$ cat src/rtl/balance_payout_pkg.sv
// Shared definitions for the balance accumulator / payout pair.
package balance_payout_pkg;

    localparam int unsigned DIGIT_W = 4;
    localparam int unsigned COUNT_W = 5;

    localparam logic [DIGIT_W-1:0] DENOM_TEN  = 4'd10;
    localparam logic [DIGIT_W-1:0] DENOM_FIVE = 4'd5;
    localparam logic [DIGIT_W-1:0] DENOM_ONE  = 4'd1;
    localparam logic [DIGIT_W-1:0] BCD_MAX    = 4'd9;

    typedef enum logic [1:0] {
        ST_IDLE = 2'd0,
        ST_PAY  = 2'd1,
        ST_DONE = 2'd2
    } pay_state_e;

    // Greedy denomination for a remaining balance: tens, then a five, then ones.
    function automatic logic [DIGIT_W-1:0] denom_sel(input logic [DIGIT_W-1:0] tens,
                                                     input logic [DIGIT_W-1:0] ones);
        logic [DIGIT_W-1:0] code;
        if (tens != '0) begin
            code = DENOM_TEN;
        end else if (ones >= DENOM_FIVE) begin
            code = DENOM_FIVE;
        end else begin
            code = DENOM_ONE;
        end
        return code;
    endfunction

    // Out-of-range BCD digits clamp to 9, same as the accumulator overflow rule.
    function automatic logic [DIGIT_W-1:0] bcd_sat(input logic [DIGIT_W-1:0] digit);
        return (digit > BCD_MAX) ? BCD_MAX : digit;
    endfunction

endpackage

$ cat src/rtl/balance_payout.sv
// Pays a two-digit BCD balance out as a stream of 10/5/1 codes over valid/ready.
module balance_payout
    import balance_payout_pkg::*;
(
    input  logic                clk,
    input  logic                rst_n,
    input  logic                load,
    input  logic [DIGIT_W-1:0]  tens_in,
    input  logic [DIGIT_W-1:0]  ones_in,
    input  logic                abort,
    output logic [DIGIT_W-1:0]  score_out,
    output logic                score_valid,
    input  logic                score_ready,
    output logic                busy,
    output logic                done,
    output logic [DIGIT_W-1:0]  tens_left,
    output logic [DIGIT_W-1:0]  ones_left,
    output logic [COUNT_W-1:0]  code_count
);

    pay_state_e         state_q, state_d;
    logic [DIGIT_W-1:0] tens_q, tens_d;
    logic [DIGIT_W-1:0] ones_q, ones_d;
    logic [COUNT_W-1:0] count_q, count_d;
    logic [DIGIT_W-1:0] score_out_q, score_out_d;
    logic               valid_q, valid_d;
    logic               busy_q, busy_d;
    logic               done_q, done_d;

    logic [DIGIT_W-1:0] cur_code;
    logic [DIGIT_W-1:0] tens_cap;
    logic [DIGIT_W-1:0] ones_cap;

    // Next-state, remainder arithmetic and registered-output precompute.
    always_comb begin
        state_d     = state_q;
        tens_d      = tens_q;
        ones_d      = ones_q;
        count_d     = count_q;
        cur_code    = denom_sel(tens_q, ones_q);
        tens_cap    = bcd_sat(tens_in);
        ones_cap    = bcd_sat(ones_in);

        unique case (state_q)
            ST_IDLE: begin
                if (abort) begin
                    tens_d = '0;
                    ones_d = '0;
                end else if (load) begin
                    tens_d  = tens_cap;
                    ones_d  = ones_cap;
                    count_d = '0;
                    state_d = ((tens_cap == '0) && (ones_cap == '0)) ? ST_DONE : ST_PAY;
                end
            end
            ST_PAY: begin
                if (abort) begin
                    tens_d  = '0;
                    ones_d  = '0;
                    state_d = ST_IDLE;
                end else if (valid_q && score_ready) begin
                    if (cur_code == DENOM_TEN) begin
                        tens_d = tens_q - DIGIT_W'(1);
                    end else if (cur_code == DENOM_FIVE) begin
                        ones_d = ones_q - DENOM_FIVE;
                    end else begin
                        ones_d = ones_q - DIGIT_W'(1);
                    end
                    count_d = count_q + COUNT_W'(1);
                    if ((tens_d == '0) && (ones_d == '0)) begin
                        state_d = ST_DONE;
                    end
                end
            end
            ST_DONE: begin
                tens_d  = '0;
                ones_d  = '0;
                state_d = ST_IDLE;
            end
            default: begin
                tens_d  = '0;
                ones_d  = '0;
                state_d = ST_IDLE;
            end
        endcase

        // Outputs are registered, so derive them from the next state/remainder.
        valid_d     = (state_d == ST_PAY);
        score_out_d = valid_d ? denom_sel(tens_d, ones_d) : '0;
        busy_d      = (state_d != ST_IDLE);
        done_d      = (state_d == ST_DONE);
    end

    // State and output registers with synchronous active-low reset.
    always_ff @(posedge clk) begin
        if (!rst_n) begin
            state_q     <= ST_IDLE;
            tens_q      <= '0;
            ones_q      <= '0;
            count_q     <= '0;
            score_out_q <= '0;
            valid_q     <= 1'b0;
            busy_q      <= 1'b0;
            done_q      <= 1'b0;
        end else begin
            state_q     <= state_d;
            tens_q      <= tens_d;
            ones_q      <= ones_d;
            count_q     <= count_d;
            score_out_q <= score_out_d;
            valid_q     <= valid_d;
            busy_q      <= busy_d;
            done_q      <= done_d;
        end
    end

    assign score_out   = score_out_q;
    assign score_valid = valid_q;
    assign busy        = busy_q;
    assign done        = done_q;
    assign tens_left   = tens_q;
    assign ones_left   = ones_q;
    assign code_count  = count_q;

endmodule
$ cat config.mk
export PLATFORM = asap7
export DESIGN_NAME = balance_payout
export DESIGN_NICKNAME = d
export VERILOG_FILES = /design/src/rtl/balance_payout_pkg.sv /design/src/rtl/balance_payout.sv
export SDC_FILE = /design/constraint.sdc
export NUM_CORES = 1
export LEC_CHECK = 0
export BUFFER_PORTS_ARGS = -buffer_cell BUFx3_ASAP7_75t_R
export CORE_AREA = 1 1 6.9 7.1
export CORNER = WC
export CTS_CLUSTER_SIZE = 14
export DETAILED_ROUTE_END_ITERATION = 10
export DIE_AREA = 0 0 7.9 8.1
export PLACE_DENSITY = 0.93
export SETUP_SLACK_MARGIN = 2.0
export SLEW_MARGIN = 20
export SYNTH_ARGS = -nofsm -noshare
export SYNTH_HDL_FRONTEND = slang
export SYNTH_SLANG_ARGS = --single-unit
export TNS_END_PERCENT = 10
$ cat constraint.sdc
# times in ps, capacitances in fF
create_clock -name clk -period 1065 [get_ports clk]
set_input_delay 213 -clock clk [delete_from_list [all_inputs] [get_ports clk]]
set_output_delay 213 -clock clk [all_outputs]
set_load 0.5 [all_outputs]
### Word-level counts from Yosys, hierarchy flattened

Index checks and enable logic that the tools add are counted.

| word-level totals | value |
|---|---|
| register bits | 22 |

| operators by class | value |
|---|---|
| $lt $le $gt $ge | 4 |
| mux-type cells | 37 |
| add/sub/neg operators | 4 |
| bitwise operators | 2 |
| eq/ne operators | 9 |
| reductions and logical operators | 15 |

Operators with widths:

| cell | number |
|---|---|
| $mux 4 | 21 |
| $mux 5 | 4 |
| $logic_not 4->1 | 4 |
| $pmux 4 s2 | 2 |
| $mux 2 | 6 |
| $pmux 5 s2 | 1 |
| $ge 4x3->1 const B | 2 |
| $gt 4x4->1 const B | 2 |
| $ne 2x2->1 const B | 4 |
| $reduce_bool 4->1 | 2 |
| $sub 4x1->4 const B | 2 |
| $mux 3 | 2 |
| $add 5x1->5 const B | 1 |
| $reduce_and 5->1 | 1 |
| $eq 2x1->1 const B | 2 |
| $eq 4x3->1 const B | 1 |
| $eq 4x4->1 const B | 1 |
| $pmux 2 s2 | 1 |
| $reduce_bool 2->1 | 2 |
| $sub 4x3->4 const B | 1 |
| $logic_and 1x1->1 | 3 |
| $reduce_or 3->1 | 1 |
| $eq 2x2->1 const B | 1 |
| $logic_not 2->1 | 1 |
| 2 further kinds | 3 |

### Logic depth before layout (Yosys ltp)

Gate-level depths: netlist of run 1.

| logic depth | value |
|---|---|
| word-level depth | 18 |
| depth in mapped cells | 9 |

### Least setup slack after synthesis of run 1

Ideal clock, no wire load.

| timing | value |
|---|---|
| kind | input to register |
| start point | input tens_in[1] |
| end point | register score_out_q[2], in the netlist score_out[2] |
| stages on the path | 7 |
| data required time | 1,057.1 ps |
| arrival | 521.8 ps |
| slack | 535.3 ps |
| library setup time | 7.9 ps |
| path through | OR4x1 OR5x1 AO21x1 AND3x1 BUFx6f OA211x2 BUFx6f |

| between the ends | value |
|---|---|
| longest elaborated chain between the ends | 11 |
| elaborated cells between the ends (all ways) | 15 |
| classes of those cells | 1 x order compare; 1 x eq/ne; 8 x mux; 1 x bitwise; 4 x reduce/logical |

Ends and longest elaborated chain:

| what | RTL line | source |
|---|---|---|
| start, declared | balance_payout.sv:8 | `input logic [DIGIT_W-1:0] tens_in,` |
| $gt 4x4->1 | balance_payout_pkg.sv:34 | `return (digit > BCD_MAX) ? BCD_MAX : digit;` |
| $mux 4 * | balance_payout_pkg.sv:34 |  |
| $logic_not 4->1 | balance_payout.sv:53 | `state_d = ((tens_cap == '0) && (ones_cap == '0)) ? ST_DONE : ST_PAY;` |
| $logic_and 1x1->1 | balance_payout.sv:53 |  |
| $mux 2 | balance_payout.sv:53 |  |
| $mux 2 | balance_payout.sv:49 | `end else if (load) begin` |
| $mux 2 | balance_payout.sv:46 | `if (abort) begin` |
| $pmux 2 s2 | balance_payout.sv:44 | `unique case (state_q)` |
| $eq 2x1->1 | balance_payout.sv:88 | `valid_d = (state_d == ST_PAY);` |
| $not 1->1 (no line) | -- |  |
| $reduce_or 3->1 (no line) * | -- |  |
| end signal, assigned | balance_payout.sv:110 | `score_out_q <= score_out_d;` |
| end, declared | balance_payout.sv:25 | `logic [DIGIT_W-1:0] score_out_q, score_out_d;` |

Every way passes the cells marked *; elsewhere a longest branch is shown, timed or not.
A chain may end at the register's enable or synchronous reset.

### Worst setup path in the final report of run 1

| timing | value |
|---|---|
| start point | register ones_q[3], in the netlist ones_left[3] |
| end point | output ones_left[3] |

RTL lines:

| what | RTL line | source |
|---|---|---|
| start, declared | balance_payout.sv:23 | `logic [DIGIT_W-1:0] ones_q, ones_d;` |
| start signal, assigned | balance_payout.sv:108 | `ones_q <= ones_d;` |
| end, declared | balance_payout.sv:17 | `output logic [DIGIT_W-1:0] ones_left,` |

No word-level cell between the ends.

==> flow_summary.toml, run 1 <==
[status]
status = "complete, no violations"

[final_layout]
multiInputGateArea_um2 = 12.0
fin_util_pct = 67.0
mostFrequentLayoutCells = "BUFx3 (32), INVx1 (24), AND2x2 (19), DFFHQNx1 (19), AO21x1 (12)"
n_antenna_cell = 0
area_growth_pct = 17.8
nFillCells = 182
layout.area.seq_um2 = 5.54
drive_gt1_share_pct = 39.2
layout.nets = 213
mostFrequentLayoutCell = "BUFx3"

[synth]
async_reset_ff_share_pct = 0
syn_inst = 172
synth_seq_area_share_pct = 28.1
syn_area_um2 = 19.7
synth.avg_cell_area_um2 = 0.115
ys_ff_latch = 19
synth_cell_types = 29
synth_ff_type = "DFFHQNx1"
yosys_warnings = 1
synth_nets = 185

[grt]
grt_max_degree = 17
grt_pass1_vias = 1486
grt_pass1_wl_um = 657
grt_overflow = 0
track_usage_pct = 7.99

[routing]
routedWlPerCell_um = 1.67
drt_iter0_markers = 27
vias = 1704
top_layer_used = "M5"
drt-pass1-iter-count = 2
viasPerCell = 7.01
drc = 0
wl_m4_um = 64
wl_m3_um = 191
ant_nets = 0
m2Wirelength_um = 134
drt_wl_total_um = 407

[floorplan]
die-width_um = 7.90
core_area_um2 = 34.6
die_h_um = 8.10
io_pins = 33
rows = 22
initial_core_util_pct = 56.9
dieArea_um2 = 64.0

[timing]
maxSlewViolCount = 0
rsz0062_at_grt = "no"
max-slew-margin-rel_pct = 56.8
fin_crit_ps = 502
fin_tns_setup_ps = 0
worstMarginPinSlew_ps = 138
finalCritPeriodShare_pct = 47.1
hold_viol = 0
setup_viol = 0
fin_skew_ps = 5.86
max_freq_mhz = 1990

[clocking]
numClockSinks = 19
cts_max_path_buffers = 2
path_clk_slew_ps = 51
cts_post_setup_buffers_inserted = 0
h-tree-depth = 1
ctsResizeCount = 0
clk_latency_ps = 68
cts.hold.buffers_added = 0
cts-root-buf = "BUFx2"
tritoncts = "done"
cts_buffers = 3

[hold_path]
hp-class = "flip-flop to flip-flop"

[placed_design]
port_buffers = 32
hpwlAfterDp_um = 318
gp_congestion = 0.519

[power]
powerDensity_nw_per_um2 = 1520
leakagePower_uw = 0.328
ir_drop_mv = 1.09

[flow_run]
drv_cap = 0

[worst_setup_path]
worstSetupPathType = "flip-flop to output pin"
critPathCaptureType = "output pin"
ff2ff_setup_slack_ps = 622
cp.required_ps = 852
critPathArrivalTime_ps = 289
critPathLaunchType = "flip-flop"
critPathMaxFanout = 9
==> logic make-up after synthesis <==
family	synth area share [%]
AO/OA/AOI/OAI	26.9
XOR/XNOR	4.15
AND/OR/NAND/NOR	30.0
flip-flops	28.1
buffers and inverters	10.9
==> stage by stage <==
stage	area [um2]	worst slack [ps]	total power [uW]	hold WS (ps)	cells
after detailed placement	22.9	498	27.9	119	239
after floorplan	19.7	535	25.7	115	172
after CTS	23.2	565	35.3	119	243
after global placement	22.9	502	27.8	118	239
after global routing	23.2	556	36.3	122	243
final	23.2	563	35.3	119	243
==> synthesized netlist by cell type, drive strengths merged (2+ instances only) <==
| library cell | instances | area share, % |
|---|---|---|
| OA21 | 11 | 5.7 |
| NAND2 | 9 | 4.0 |
| BUF | 9 | 4.4 |
| OAI22 | 2 | 1.5 |
| AND5 | 2 | 1.2 |
| XNOR2 | 5 | 4.1 |
| OR4 | 4 | 2.1 |
| INV | 27 | 6.4 |
| NOR2 | 3 | 1.3 |
| OAI21 | 3 | 1.8 |
| AND4 | 6 | 3.2 |
| AO32 | 9 | 5.3 |
| OR3 | 7 | 3.1 |
| AND2 | 19 | 8.4 |
| AOI22 | 3 | 2.2 |
| DFFHQN | 19 | 28 |
| OR5 | 3 | 1.8 |
| OA211 | 2 | 1.2 |
| AND3 | 10 | 4.4 |
| AO21 | 12 | 5.3 |
| AOI21 | 4 | 2.4 |
==> power breakdown <==
| part | switching [uW] | total, uW | internal, uW |
|---|---|---|---|
| Sequential | 0.725 | 17.9 | 17.1 |
| Clock | 5.04 | 8.02 | 2.98 |
| Combinational | 4.30 | 9.38 | 4.80 |
==> layout make-up <==
cell class	instances	share of cell area [%]
clock buffers	4	1.26
flip-flops and latches	19	23.9
multi-input cells	117	51.8
well taps	44	5.53
inverters	27	5.47
repair buffers	32	12.1
==> worst max-delay path, stage by stage, from the launching register on <==
cell	delay, ps
DFFHQNx1	142
INVx1	41
BUFx3	37
==> layer usage <==
layer / vias up / track usage, %
M1: 659 / -
M2: 859 / 18.7
M3: 163 / 14.8
M4: 23 / 3.36
M5: 0 / 2.50
M6: 0 / 0
M7: - / 0
==> final timing paths <==
check                   to  depth (start not counted)           from
max           ones_left[3]                          2   ones_left[3]
min          code_count[4]                          1  code_count[4]
max reg2reg   score_out[2]                          5     state_q[0]
min reg2reg  code_count[4]                          1  code_count[4]
==> state kept, by name, indices dropped and copies added (netlist names) <==
signal and count:
tens_left 4, code_count 5, state_q 2, busy 1, ones_left 4, score_out 3
Note: power is estimated with default switching activity, not from simulation.
==> run 2: changes to the inputs <==
--- a/config.mk
+++ b/config.mk
@@ -6,12 +6,12 @@
 export NUM_CORES = 1
 export LEC_CHECK = 0
 export BUFFER_PORTS_ARGS = -buffer_cell BUFx3_ASAP7_75t_R
-export CORE_AREA = 1 1 6.9 7.1
+export CORE_AREA = 1 1 7.1 7.3
 export CORNER = WC
 export CTS_CLUSTER_SIZE = 14
 export DETAILED_ROUTE_END_ITERATION = 10
-export DIE_AREA = 0 0 7.9 8.1
-export PLACE_DENSITY = 0.93
+export DIE_AREA = 0 0 8.1 8.3
+export PLACE_DENSITY = 0.89
 export SETUP_SLACK_MARGIN = 2.0
 export SLEW_MARGIN = 20
 export SYNTH_ARGS = -nofsm -noshare
==> constraint.sdc (replaced) <==
# times in ps, capacitances in fF
create_clock -name clk -period 510 [get_ports clk]
set_input_delay 102 -clock clk [delete_from_list [all_inputs] [get_ports clk]]
set_output_delay 102 -clock clk [all_outputs]
set_load 0.5 [all_outputs]
==> run 2 against run 1 <==
Combinational power grew 110%. Clock skew increased by 1.3 ps. Final area is 1.1% higher. Non-clock buffer count rose by 1. Core utilization is 4.5 points lower. Routed wire length decreased by 0.25%. Count of clock-buffer cells in the layout stayed put.
==> flow_summary.toml, run 2 (same netlist as run 1, synthesis figures left out) <==
[worst_setup_path]
rr_endpoint = "score_out[2]"
critPathArrivalTime_ps = 485
ff2ff_setup_slack_ps = 81
r2r-start = "state_q[0]"
cp.required_ps = 565
cp-startpoint = "state_q[0]"
critPathMaxFanout = 10
critPathLaunchType = "flip-flop"
r2r_cells = 6
worstSetupPathType = "flip-flop to flip-flop"
critPathCaptureType = "flip-flop"

[routing]
ant_nets = 0
vias = 1671
top_layer_used = "M5"
drt_wl_total_um = 406
drc = 0
wl_m4_um = 55
drt-pass1-iter-count = 2
wl_m3_um = 188
routedWlPerCell_um = 1.65
m2Wirelength_um = 143
drt_iter0_markers = 79
viasPerCell = 6.79

[grt]
track_usage_pct = 7.68
grt_max_degree = 17
grt_pass1_vias = 1481
grt_pass1_wl_um = 664
grt_overflow = 0

[placed_design]
pre_cts_ws_ps = 81.3
port_buffers = 32
hpwlAfterDp_um = 325
gp_congestion = 0.515

[clocking]
cts.hold.buffers_added = 0
path_clk_slew_ps = 55
cts_max_path_buffers = 2
ctsResizeCount = 0
cts_buffers = 3
h-tree-depth = 1
numClockSinks = 19
cts_post_setup_buffers_inserted = 0
clk_latency_ps = 71
cts-root-buf = "BUFx2"
tritoncts = "done"

[status]
status = "complete, no violations"

[timing]
worstMarginPinSlew_ps = 141
fin_crit_ps = 429
rsz0062_at_grt = "no"
finalWorstSetupSlack_ps = 80.5
whs_ps = 71.3
hold_viol = 0
maxSlewViolCount = 0
finalCritPeriodShare_pct = 84.2
max_freq_mhz = 2330
setup_viol = 0
fin_skew_ps = 7.20
max-slew-margin-rel_pct = 56.1
fin_tns_setup_ps = 0

[final_layout]
layout.nets = 214
area_growth_pct = 19.1
largest_register_ffs = 5
mostFrequentLayoutCells = "BUFx3 (32), INVx1 (24), AND2x2 (19), DFFHQNx1 (19), AO21x1 (12)"
n_antenna_cell = 0
drive_gt1_share_pct = 39.5
mostFrequentLayoutCell = "BUFx3"

[hold_path]
whs_path_depth = 2
hp-class = "input port to flip-flop"
min_to = "code_count[1]"
min_from = "rst_n"

[flow_run]
drv_cap = 0

[floorplan]
rows = 23
io_pins = 33
core_area_um2 = 37.6
die_h_um = 8.30
die-width_um = 8.10
dieArea_um2 = 67.2
initial_core_util_pct = 52.4

[power]
powerDensity_nw_per_um2 = 3380
leakagePower_uw = 0.333
ir_drop_mv = 1.26
[run 2: cell count changes in the layout (fill, tap and decap cells not counted)]
cell,delta
BUFx10,+1
[run 2: through the flow]
stage	power, uW	instance area, um2	utilization [%]	instances
2_1_floorplan	53.3	19.7	-	172
6_report	79.2	23.5	62.5	246
5_1_grt	81.1	23.5	62.5	246
3_3_place_gp	57.9	23.0	61.3	242
4_1_cts	79.0	23.5	62.5	246
3_5_place_dp	58.0	23.0	61.3	242
[run 2: routing by layer]
metal	GRT usage, %	up-vias
M4	2.32	20
M6	0	0
M7	0	-
M5	2.96	0
M2	17.1	834
M1	-	662
M3	15.2	155
[run 2: worst max-delay path: stages (launching register included)]
cell,delay [ps]
DFFHQNx1,132
INVx5,36
AND3x1,81
AO32x1,57
AO21x1,34
OA21x2,36
OA211x2,36
[run 2: worst max path at each step]
stage                         to  slack [ps]  depth (start not counted)
CTS                 score_out[2]          86                          6
floorplan           score_out[2]          88                          8
global route        score_out[2]          71                          6
finish              score_out[2]          81                          6
detailed placement  score_out[2]          81                          7
global placement    score_out[2]          79                          7
[run 2: area by class of cell]
type                    instances  area, um2
clock buffers                   4      0.423
fillers                       203       14.1
inverters                      27       1.27
multi-input cells             117       12.0
flip-flops and latches         19       5.54
well taps                      46       1.34
repair buffers                 33       2.87
[run 2: report_power, final]
part           internal (uW)  switching [uW]
combinational           10.1            9.00
clock                   11.2            11.3
sequential              35.8            1.49
==> run 3: changes to the inputs <==
--- a/config.mk
+++ b/config.mk
@@ -5,13 +5,14 @@
 export SDC_FILE = /design/constraint.sdc
 export NUM_CORES = 1
 export LEC_CHECK = 0
+export ABC_AREA = 1
 export BUFFER_PORTS_ARGS = -buffer_cell BUFx3_ASAP7_75t_R
-export CORE_AREA = 1 1 7.1 7.3
+export CORE_AREA = 1 1 7.6 7.8
 export CORNER = WC
 export CTS_CLUSTER_SIZE = 14
 export DETAILED_ROUTE_END_ITERATION = 10
-export DIE_AREA = 0 0 8.1 8.3
-export PLACE_DENSITY = 0.89
+export DIE_AREA = 0 0 8.6 8.8
+export PLACE_DENSITY = 0.84
 export SETUP_SLACK_MARGIN = 2.0
 export SLEW_MARGIN = 20
 export SYNTH_ARGS = -nofsm -noshare
==> constraint.sdc (replaced) <==
# times in ps, capacitances in fF
create_clock -name clk -period 380 [get_ports clk]
set_input_delay 76 -clock clk [delete_from_list [all_inputs] [get_ports clk]]
set_output_delay 76 -clock clk [all_outputs]
set_load 0.5 [all_outputs]
==> run 3 against run 2 <==
The run now ends with negative setup slack unresolved. Register-to-register slack worse by 82 ps. Flip-flop and latch count stayed put. Cell count is 17% higher. Global-route usage is 1.1 points lower. First-iteration DRC count is 78% lower. Count of clock-buffer cells in the layout stayed put. Sequential power is 32% higher. Critical path depth is 3 higher. Non-clock buffer count is 23 higher. Via count is 3.1% lower. Worst setup slack worse by 82 ps. Synthesized cell count is 8.7% higher. Critical path type unchanged. Critical endpoint unchanged. Largest power group unchanged.
==> flow_summary.toml, run 3 <==
[worst_setup_path]
critPathMaxFanout = 4
worstSetupPathType = "flip-flop to flip-flop"
rr_endpoint = "score_out[2]"
cp.required_ps = 434
ff2ff_setup_slack_ps = -1
r2r_cells = 9
cp-startpoint = "state_q[0]"
r2r-start = "state_q[0]"
critPathLaunchType = "flip-flop"
cp-endpoint = "score_out[2]"
critPathCaptureType = "flip-flop"
critPathArrivalTime_ps = 435

[synth]
async_reset_ff_share_pct = 0
synth.avg_cell_area_um2 = 0.110
syn_area_um2 = 20.5
synth_ff_type = "DFFHQNx1"
synth_fa_ha_area_share_pct = 0
yosysMostFrequentCell = "INVx1"
synth-compound-area-share_pct = 23.5
synth_top_cell_by_area = "DFFHQNx1"
synth_xor_xnor_area_share_pct = 2.42
ys_ff_latch = 19
syn_inst = 187
synth_seq_area_share_pct = 27.0
synth-simple-area-share_pct = 34.7
synth_comb_area_leader = "simple AND/OR/NAND/NOR gates"
synth_nets = 200
yosys_warnings = 1
synth_area_leaders = "DFFHQNx1 (27%), NOR2x1 (9.4%), AOI21x1 (8.0%)"
synthTopCellsByCount = "INVx1 (34), NOR2x1 (22), DFFHQNx1 (19)"
synth_cell_types = 26
synth_top_area_share_pct = 27.0

[grt]
grt_pass1_wl_um = 634
track_usage_pct = 6.56
grt_pass1_vias = 1489
grt_overflow = 0
grt_max_degree = 12

[timing]
fin_crit_ps = 381
rsz0062_at_grt = "yes"
fin_skew_ps = 5.69
maxSlewViolCount = 0
fin_tns_setup_ps = -1.28
max_freq_mhz = 2620
finalCritPeriodShare_pct = 100
finalWorstSetupSlack_ps = -1.28
worstMarginPinSlew_ps = 102
max-slew-margin-rel_pct = 68.2
setup_viol = 1
hold_viol = 0

[final_layout]
area_growth_pct = 28.5
mostFrequentLayoutCells = "BUFx3 (34), INVx1 (32), BUFx2 (25), NOR2x1 (22), DFFHQNx1 (19)"
finalInstanceArea_um2 = 26.4
mostFrequentLayoutCell = "BUFx3"
n_antenna_cell = 0
drive_gt1_share_pct = 39.6
nFillCells = 236
fin_util_pct = 62.3
layout.nets = 254
final-instance-count-excl-fill = 288
largest_register_ffs = 5

[routing]
drt-pass1-iter-count = 2
drt_wl_total_um = 393
drt_iter0_markers = 17
drc = 0
viasPerCell = 5.63
routedWlPerCell_um = 1.36
ant_nets = 0
vias = 1620

[power]
leakagePower_uw = 0.367
ir_drop_mv = 2.00
powerDensity_nw_per_um2 = 4190
power_uw = 111

[floorplan]
die_h_um = 8.80
dieArea_um2 = 75.7
rows = 24
initial_core_util_pct = 48.5
core_area_um2 = 42.3
io_pins = 33
die-width_um = 8.60

[flow_run]
drv_cap = 0

[status]
violations = "negative setup slack"
status = "finished, violations left"

[placed_design]
placed_cells = 279
port_buffers = 32
dpl_cell_area_um2 = 25.5
gp_congestion = 0.497
hpwlAfterDp_um = 334

[clocking]
h-tree-depth = 1
tritoncts = "done"
cts_buffers = 3
clk_latency_ps = 68
cts_max_path_buffers = 2
numClockSinks = 19
cts-root-buf = "BUFx2"
path_clk_slew_ps = 52

[hold_path]
hp-class = "input port to flip-flop"
## run 3: cell count changes in the layout (fill, tap and decap cells not counted), sizes merged, moves of 5 or more
cell   change
AND4       -6
AO32       -9
AND2      -13
INV       +13
NAND2     +12
BUF       +23
NOR2      +21
XNOR2      -5
AOI21     +10
## run 3: logic make-up after synthesis
kind of cell	after synthesis
xor gates and xnor gates	3
AOI/OAI and AO/OA	46
DFF	19
and+or+nand+nor	72
buffers and inverters	47
## run 3: final cells by class
| type | count | area (um2) | area share, % |
|---|---|---|---|
| Sequential cell | 19 | 5.54 | 21.0 |
| Tap cell | 48 | 1.40 | 5.31 |
| Multi-Input combinational cell | 121 | 12.5 | 47.4 |
| Clock buffer | 4 | 0.423 | 1.60 |
| Timing Repair Buffer | 56 | 4.58 | 17.4 |
| Inverter | 40 | 1.92 | 7.30 |
## run 3: repair_timing
| item | 4_1_cts | 5_1_grt |
|---|---|---|
| pin swaps | 4 | 6 |
| cloned | 0 | 0 |
| hold buffers | 0 | 0 |
| setup endpoints to repair | 2 | 5 |
| resized for setup | 2 | 0 |
| setup buffers | 4 | 1 |
## run 3: worst min-delay path by stage
stage / end / slack, ps / cells after the start / start
global placement: code_count[0] / 109 / 2 / code_count[0]
floorplan: code_count[1] / 80 / 1 / rst_n
global route: code_count[2] / 31 / 2 / rst_n
finish: code_count[2] / 35 / 2 / rst_n
detailed placement: code_count[0] / 109 / 2 / code_count[0]
CTS: code_count[2] / 35 / 2 / rst_n
## run 3: worst max-delay path, cell delays in order, from the launching register on
cell	delay [ps]
DFFHQNx1	113
INVx4	26
NAND2x2	26
BUFx2	36
OR3x1	45
AOI22x1	29
NAND2x1	25
NOR2x1	27
NAND2x2	23
NOR2x2	15
## run 3: where the power goes
group | leakage (uW) | switching [uW] | total, uW | internal [uW]
logic | 0.311 | 16.9 | 31.6 | 14.4
clock network | 0.00707 | 14.5 | 29.5 | 15.0
registers | 0.0491 | 1.35 | 49.4 | 48.0
## run 3: metal layers
layer  global-route usage (%)  up-vias  wire length, um
M2                       14.1      829              157
M4                       1.88       25               25
M6                          0        0                0
M3                       13.4       79              189
M5                       2.36        0               20
M1                          -      687                -
M7                          0        -                0
## run 3: metrics by stage
stage          worst slack, ps  hold WS [ps]
2_1_floorplan             4.85          79.9
3_3_place_gp             -2.29           109
3_5_place_dp             -6.28           109
4_1_cts                   2.48          34.5
5_1_grt                  -11.2          31.4
6_report                 -1.28          34.8
